**config.mk**
```make
export PLATFORM = asap7
export DESIGN_NAME = wr_demux8
export DESIGN_NICKNAME = d
export VERILOG_FILES = /design/src/rtl/wr_demux8.sv
export SDC_FILE = /design/constraint.sdc
export NUM_CORES = 1
export LEC_CHECK = 0
export BUFFER_PORTS_ARGS = -buffer_cell BUFx4_ASAP7_75t_R
export CORE_MARGIN = 1
export CORE_UTILIZATION = 39
export CORNER = BC
export CTS_BUF_LIST = BUFx16f_ASAP7_75t_R
export DETAILED_ROUTE_END_ITERATION = 10
export HOLD_SLACK_MARGIN = 10.0
export PLACE_DENSITY_LB_ADDON = 0.15
export SLEW_MARGIN = 5
export SYNTH_ARGS = -nofsm -noshare
export SYNTH_HDL_FRONTEND = slang
export SYNTH_SLANG_ARGS = --single-unit
```
**constraint.sdc**
```tcl
# times in ps, capacitances in fF
create_clock -name i_clk -period 518 [get_ports i_clk]
set_input_delay 77.7 -clock i_clk [delete_from_list [all_inputs] [get_ports i_clk]]
set_output_delay 77.7 -clock i_clk [all_outputs]
set_load 2 [all_outputs]
```
**src/rtl/wr_demux8.sv**
```systemverilog
// Single-stage write demultiplexer: a valid/ready skid register feeds a one-hot
// decoder that loads exactly one of eight bank entries per commit.
module wr_demux8_entry #(
  parameter int WIDTH = 64
) (
  input  logic             i_clk,
  input  logic             i_reset,
  input  logic             i_en,
  input  logic [WIDTH-1:0] i_d,
  output logic [WIDTH-1:0] o_q
);
  logic [WIDTH-1:0] r_q;

  always_ff @(posedge i_clk or negedge i_reset) begin
    if (!i_reset)  r_q <= '0;
    else if (i_en) r_q <= i_d;
  end

  assign o_q = r_q;
endmodule

module wr_demux8 #(
  parameter int WIDTH = 64
) (
  input  logic               i_clk,
  input  logic               i_reset,
  input  logic               i_wr_valid,
  output logic               o_wr_ready,
  input  logic [2:0]         i_wr_sel,
  input  logic [WIDTH-1:0]   i_wr_data,
  input  logic               i_stall,
  input  logic               i_clr,
  output logic [7:0]         o_wr_en,
  output logic [8*WIDTH-1:0] o_q_flat,
  output logic [7:0]         o_written,
  output logic               o_all_written,
  output logic               o_ovw
);
  localparam int NUM_ENTRIES = 8;

  typedef enum logic {EMPTY, FULL} state_t;

  state_t           r_state;
  logic [2:0]       r_p_sel;
  logic [WIDTH-1:0] r_p_data;
  logic [7:0]       r_written;
  logic             r_ovw;

  logic             w_commit;
  logic             w_accept;
  logic [7:0]       w_wr_en;

  assign w_commit   = (r_state == FULL) && !i_stall;
  assign o_wr_ready = (r_state == EMPTY) || !i_stall;
  assign w_accept   = i_wr_valid && o_wr_ready;
  assign w_wr_en    = w_commit ? (8'd1 << r_p_sel) : 8'd0;

  // A commit frees the slot in the same cycle, so a new word can land on the commit edge.
  always_ff @(posedge i_clk or negedge i_reset) begin
    if (!i_reset) begin
      r_state  <= EMPTY;
      r_p_sel  <= '0;
      r_p_data <= '0;
    end else if (w_accept) begin
      r_state  <= FULL;
      r_p_sel  <= i_wr_sel;
      r_p_data <= i_wr_data;
    end else if (w_commit) begin
      r_state  <= EMPTY;
    end
  end

  // clr beats the sticky history but not the commit landing on the same edge.
  always_ff @(posedge i_clk or negedge i_reset) begin
    if (!i_reset) begin
      r_written <= '0;
      r_ovw     <= 1'b0;
    end else if (i_clr) begin
      r_written <= w_wr_en;
      r_ovw     <= 1'b0;
    end else if (w_commit) begin
      r_written <= r_written | w_wr_en;
      if (r_written[r_p_sel]) r_ovw <= 1'b1;
    end
  end

  for (genvar k = 0; k < NUM_ENTRIES; k++) begin : g_entry
    wr_demux8_entry #(.WIDTH(WIDTH)) u_entry (
      .i_clk   (i_clk),
      .i_reset (i_reset),
      .i_en    (w_wr_en[k]),
      .i_d     (r_p_data),
      .o_q     (o_q_flat[k*WIDTH +: WIDTH])
    );
  end

  assign o_wr_en       = w_wr_en;
  assign o_written     = r_written;
  assign o_all_written = &r_written;
  assign o_ovw         = r_ovw;
endmodule
```
# Word level (Yosys, flattened, before mapping)
# Cells that the tools add are included.
# totals
ff_bits	589
in_bits	72
out_inout_bits	531
word_cells	36
# op_classes
order_cmp	1
shift	1
mux	10
n_bitwise	2
reduce_logical	9
# ops
op	n
two-way mux 8 bit	3
OR 8 bit	1
AND reduction 8 bit	1
left shift 1 x 3 -> 8 bit (first input constant)	1
two-way mux 1 bit	6
nonzero test 2 bit	3
less-than comparator 3 x 4 -> 1 bit (second input constant)	1
binary-select mux 1 bit (select 3 bit)	1
logical AND 1 bit	2
AND reduction 2 bit	1
zero test 1 bit	1
logical OR 1 bit	1
inverter 1 bit	1

# Longest topological paths before layout
# Gate-level depths: netlist of run 1.
# depth
depth_word	6
mapped_depth	8
depth_no_buf	5

# Modules after synthesis
# From an unflattened synthesis of run 1, not the netlist that was laid out.
# hier_totals
hier_cells	2511
area_unflattened_um2	384.489
# modules_own_cells
mod	instances	cells_each	area_per_inst_um2	seq_area_each_um2
wr_demux8_entry	8	271	41.626	24.261
wr_demux8	1	343	51.482	29.189

# Worst setup path after synthesis of run 1
# No wires, ideal clock.
# synth_timing
path_kind	input-to-output
startpoint	input i_stall
endpoint	output o_wr_en[6]
t_arrival_ps	189.4
required_time_ps	440.3
setup_slack_ps	250.9
cell_stages	6
path_buffers	4
cell_sequence	BUFx3 OR3x2 NOR2x2 BUFx12f BUFx6f BUFx2
# synth_between
elab_chain_cells	3
# synth_lines
element	line_no	text
from (decl)	31	input logic i_stall,
zero test 1 bit	53	assign w_commit = (r_state == FULL) && !i_stall;
logical AND 1 bit	53	
two-way mux 8 bit	56	assign w_wr_en = w_commit ? (8'd1 << r_p_sel) : 8'd0;
to (decl)	33	output logic [7:0] o_wr_en,
# Every way passes these cells.

# Final worst setup path of run 1
# layout_timing
startpoint	register r_p_sel[1]
endpoint	output o_wr_en[7]
# layout_between
elab_chain_cells	2
# layout_lines
element	line_no	text
from (decl)	44	logic [2:0] r_p_sel;
from (signal assigned)	66	r_p_sel <= i_wr_sel;
left shift 1 x 3 -> 8 bit	56	
two-way mux 8 bit	56	
# Every way passes these cells.

==> out/metrics.csv, run 1 <==
metric;value;unit
Critical Path End Type;output port;
Placeable Area;967;um^2
Pwr Total;7.90;mW
CTS buffer count;31;
distinct cell type count after synthesis;25;
Cell Rows;115;
footprint of the multi-input gates;113;um^2
Worst-path clk slew;15;ps
fill cell count;5150;
vias per cell;6.60;
first-pass GRT wire length;13.9;mm
violated checks;slew limit;
clock sinks;589;
total congestion overflow;0;
critical path peak fanout;37;
Port Buffers;602;
Crit Path Category;flop to output port;
final hold vios;0;
Die X;33.2;um
Initial Util;39.3;%
H-tree Lvls;1;
clk_skew;8.85;ps
M2 Track Usage GR;24.9;%
Worst-Margin Slew;334;ps
largest net degree at the start of global routing;179;
Layout Nets;3658;
Final ANT Viol Nets;0;
clock latency on the worst-skew pair;68;ps
syn_area_per_cell;0.151;um^2
YS warnings;1;
Die Area;1100;um^2
Tmin final;363;ps
I/O Pins;603;
buffers inserted during post-CTS setup optimization;0;
CTS tree;built;
DRC violations left;0;
RSZ-0062 raised after global routing;no;
vias in the first global route;21252;
period utilisation layout;70.0;%
First-pass DRT Iterations;4;
Area growth, synth to finish;24.4;%
hold crit path type;input pin to asynchronous set/reset pin;
GR Util M4;4.58;%
Fmax;2760;MHz
gr busiest metal;M2;
CTS Root Cell;BUFx16f;
diodes inserted;0;
M3 Use GR;19.3;%
Setup TNS;0;ps
Yosys reg bits;589;
DR iter-0 viols;554;
register area share after synthesis;58.7;%
worst relative slew slack;-4.41;%
worst path arrival time;285;ps
Tot GR Track Use;10.3;%
routability cong.;0.569;
synthesized area;380;um^2
crit-path cells;OR3x2 -> NOR2x2 -> BUFx4;
finished layout cell area;473;um^2
Detail Placement HPWL;7.07;mm
Vias;25722;
WL per Instance;2.50;um
Slew Viols, Final;24;
fraction of layout cells with a size suffix above 1;34.2;%
Pwr Density;16700;nW/um^2
status;finished with violations;
CP max-delay cell;DFFASRHQNx1;
Leakage;236;nW
post-synthesis cell count;2521;
Die Y;33.2;um
Max IR drop VDD;0.00517;V
final setup vio count;0;
length in cells of the worst reg-to-reg path;5;
register area;223;um^2
worst endpoint required time;440;ps
area of placed instances;460;um^2
total wire length;9.75;mm
maxcap violations;0;
CTS max path bufs;3;
Startpoint Class;flop;
slowest stage delay, CP;69;ps
## final timing paths
path / start / to / slack, ps
max: r_p_sel[1]$_DFFE_PN0P_ / o_wr_en[7] / 155
min: i_reset / g_entry[2].u_entry.o_q[24]$_DFFE_PN0P_ / 19
max reg2reg: r_p_sel[2]$_DFFE_PN0P_ / g_entry[5].u_entry.o_q[23]$_DFFE_PN0P_ / 176
min reg2reg: o_ovw$_DFFE_PN0P_ / o_ovw$_DFFE_PN0P_ / 39
max in group asynchronous: i_reset / g_entry[4].u_entry.o_q[57]$_DFFE_PN0P_ / 338
min in group i_clk: i_clr / o_ovw$_DFFE_PN0P_ / 20
## cells in the final DEF, fill, tap and decap left out, drive strengths merged
master,synthesis,routed
AND2,5,5
AND3,1,1
AND4,3,3
AND5,1,1
AO21,80,80
BUF,203,678
DFFASRHQN,589,589
INV,528,553
NAND2,514,514
NOR2,73,73
OA21,512,512
OAI22,1,1
OR2,1,1
OR3,7,7
OR4,1,1
OR5,1,1
TIEHI,1,589
## registers in the layout, summed over array words and instances (netlist names)
name	flops
o_ovw	1
r_p_data	64
g_entry.u_entry.o_q	512
r_p_sel	3
r_state	1
o_written	8
## cell type report
type	instances	share of cell area, %
sequential	589	47.2
timing repair buffer	647	14.2
tie	589	5.45
multi-input combinational	1200	24.0
inverter	528	4.89
tap	288	1.78
clock buffer	31	2.10
clock inverter	25	0.389
## cell usage after synthesis
cell type	count	area [um^2]
DFFASRHQNx1	589	223
INVx1	526	23.0
NAND2x1	513	44.9
OA21x2	512	52.3
BUFx2	99	7.22
AO21x1	80	7.00
NOR2x1	69	6.04
BUFx3	43	3.76
BUFx6f	36	5.25
BUFx4f	15	1.75
BUFx12f	10	2.62
AND2x2	5	0.437
OR3x1	5	0.437
NOR2x2	4	0.583
AND4x1	3	0.306
INVx2	2	0.117
OR3x2	2	0.204
AND3x1	1	0.0875
AND5x2	1	0.292
NAND2x2	1	0.146
OAI22x1	1	0.146
OR2x2	1	0.0875
OR4x1	1	0.102
OR5x1	1	0.117
TIEHIx1	1	0.0437
## timing repair
item                      CTS  global route
resized for setup           0             0
hold buffers                0             1
hold endpoints to repair    0            10
## report_power, final
group | switching, mW | internal, mW
clock network | 0.631 | 0.572
registers | 0.341 | 2.83
logic | 1.55 | 1.97
total | 2.52 | 5.37
## per-layer routing
layer	wire [um]	up-vias
M7	0	-
M6	0	0
M5	336	6
M4	1190	353
M3	4380	1575
M2	3840	14779
M1	-	9009
## cells by family after synthesis
| kind of cell | share of synthesized area [%] |
|---|---|
| flip-flops | 58.7 |
| buffers and inverters | 11.5 |
| other | 0.0115 |
| AND/OR/NAND/NOR | 14.1 |
| AO/OA/AOI/OAI | 15.6 |
## through the flow
step	util, %	instances	hold WS, ps	worst slack, ps
final	48.9	3897	18.5	155
after CTS	48.8	3893	11.1	147
after global placement	47.6	3837	39.3	206
after detailed placement	47.6	3837	38.4	204
after floorplan	-	3109	37.0	251
after global routing	48.9	3897	11.5	141
## critical path: cells and delay by family, from the launching register on
kind,cells,cell delay [ps]
AND/OR/NAND/NOR,2,98
buffers and inverters,1,40
flip-flops,1,69
Note: power is estimated with default switching activity, not from simulation.
==> run 2: changes to the inputs <==
clock period = 345 ps   (was 518 ps; I/O delays follow)
==> run 2 against run 1 <==
Register-to-register slack lost 87 ps; worst setup slack lost 130 ps; worst hold slack lost 2.5 ps; global-route usage grew 0.22 points; the flow now finishes without violations; via count grew 2.2%; sequential cell count is the same; critical path type unchanged; die area is the same; clock-buffer cell count is the same; core utilization grew 1.1 points.
==> out/metrics.csv, run 2 (same netlist as run 1, synthesis figures left out) <==
metric;value;unit;change
DR iter-0 viols;555;;+0.18%
CTS max path bufs;3;;unchanged
Critical Path End Type;output port;;
Final Util;50.0;%;+1.1 points
Die Y;33.2;um;unchanged
Vias;26285;;+2.2%
Layout Nets;3804;;+4.0%
First-pass DRT Iterations;4;;unchanged
Die Area;1100;um^2;unchanged
CTS buffer count;31;;unchanged
post-CTS sizing;0;;unchanged
critical path peak fanout;23;;-38%
Startpoint Class;flop;;
routability cong.;0.578;;+1.5%
Port Buffers;602;;unchanged
buffers inserted during post-CTS setup optimization;0;;unchanged
Final ANT Viol Nets;0;;unchanged
DRC violations left;0;;unchanged
Largest register FFs;512;;unchanged
status;finished, final reports clean;;
Placeable Area;967;um^2;unchanged
H-tree Lvls;1;;unchanged
vias per cell;6.50;;-1.5%
CTS Hold Bufs;131;;+131
Area growth, synth to finish;27.3;%;
length in cells of the worst reg-to-reg path;5;;unchanged
clock sinks;589;;unchanged
I/O Pins;603;;unchanged
Initial Util;39.3;%;unchanged
hold crit path type;input pin to flop;;
Fmax;3140;MHz;
Worst-Margin Slew;273;ps;-61.6 ps
total wire length;9.89;mm;+1.5%
final setup vio count;0;;unchanged
Non-Filler Instances;4044;;+3.8%
CTS Root Cell;BUFx16f;;
maxcap violations;0;;unchanged
worst hold margin;16.1;ps;-2.47 ps
RSZ-0062 raised after global routing;no;;
Worst-path clk slew;14;ps;about the same
Die X;33.2;um;unchanged
Leakage;243;nW;+3.0%
final hold vios;0;;unchanged
CP max-delay cell;DFFASRHQNx1;;
Detail Placement HPWL;7.21;mm;+2.0%
clk_skew;7.42;ps;-1.43 ps
worst endpoint required time;293;ps;-147 ps
most common cell after layout, fill and taps aside;BUFx4;;
Max IR drop VDD;0.00709;V;+37%
slowest stage delay, CP;69;ps;about the same
vias in the first global route;22190;;+4.4%
Pwr Density;24500;nW/um^2;+47%
fraction of layout cells with a size suffix above 1;36.6;%;+2.4 points
CTS tree;built;;
first-pass GRT wire length;14.3;mm;+2.3%
total congestion overflow;0;;unchanged
worst relative slew slack;14.8;%;+19 points
Slew Viols, Final;0;;-100%
period utilisation layout;92.4;%;
Crit Path Category;flop to output port;;
worst path arrival time;267;ps;-18 ps
crit-path cells;OR3x2 -> NOR2x2 -> BUFx4;;
Inst Count DP;3856;;+0.50%
clock latency on the worst-skew pair;67;ps;about the same
Setup TNS;0;ps;unchanged
Tot GR Track Use;10.5;%;+0.22 points
WHS Path Cells;3;;
largest net degree at the start of global routing;79;;-56%
WL per Instance;2.45;um;-2.2%
Cell Rows;115;;unchanged
most frequent cells in the layout;BUFx4, DFFASRHQNx1, TIEHIx1;;
diodes inserted;0;;unchanged
Tmin final;319;ps;
run 2: cell types whose count changed in the layout (fill, tap and decap cells not counted):
cell / change
BUFx3: +17
BUFx2: +130
CKINVDCx6p67: +1
BUFx24: +2
INVx1: +7
INVx3: -5
BUFx16f: -3
INVx4: -2
run 2: area by class of cell:
cell class / count / area (um^2)
clock buffers: 31 / 9.94
clock inverters: 26 / 1.95
fillers: 5168 / 484
inverters: 528 / 23.1
multi-input cells: 1200 / 113
flip-flops and latches: 589 / 223
well taps: 288 / 8.40
tie cells: 589 / 25.8
repair buffers: 793 / 78.1
run 2: report_power, final:
group / total [mW] / switching, mW / internal (mW) / leakage [nW]
Combinational: 5.33 / 2.34 / 2.98 / 161
Clock: 1.79 / 0.933 / 0.857 / 11.2
Sequential: 4.76 / 0.513 / 4.25 / 70.8
run 2: metal layers:
layer | GRT usage (%) | vias to the layer above | wire [um] | share of wire (%)
M1 | - | 9302 | - | -
M2 | 25.3 | 14928 | 3810 | 39
M3 | 20.2 | 1702 | 4540 | 46
M4 | 4.57 | 351 | 1230 | 12
M5 | 1.76 | 2 | 305 | 3.1
M6 | 0 | 0 | 0 | 0
M7 | 0 | - | 0 | 0
run 2: worst max-delay path, delay by kind of cell, from the launching register on:
kind                   cells  cell delay [ps]
buffers and inverters      1               38
flip-flops                 1               69
AND/OR/NAND/NOR            2               88
run 2: through the flow:
stage	worst slack (ps)	cell area [um^2]	power, mW
after floorplan	130	406	7.63
after global placement	97.1	462	10.1
after detailed placement	95.2	462	10.2
after CTS	15.4	484	12.0
after global routing	12.5	484	12.3
final	26.2	484	11.9
run 2: final timing paths:
kind	start	end	slack, ps
max reg2reg	r_p_sel[2]$_DFFE_PN0P_	g_entry[3].u_entry.o_q[25]$_DFFE_PN0P_	89
max in group asynchronous	i_reset	r_p_data[6]$_DFFE_PN0P_	179
min	i_wr_data[29]	r_p_data[29]$_DFFE_PN0P_	16
min reg2reg	g_entry[4].u_entry.o_q[58]$_DFFE_PN0P_	g_entry[4].u_entry.o_q[58]$_DFFE_PN0P_	49
max	r_p_sel[1]$_DFFE_PN0P_	o_wr_en[3]	26
min in group asynchronous	i_reset	g_entry[7].u_entry.o_q[23]$_DFFE_PN0P_	32
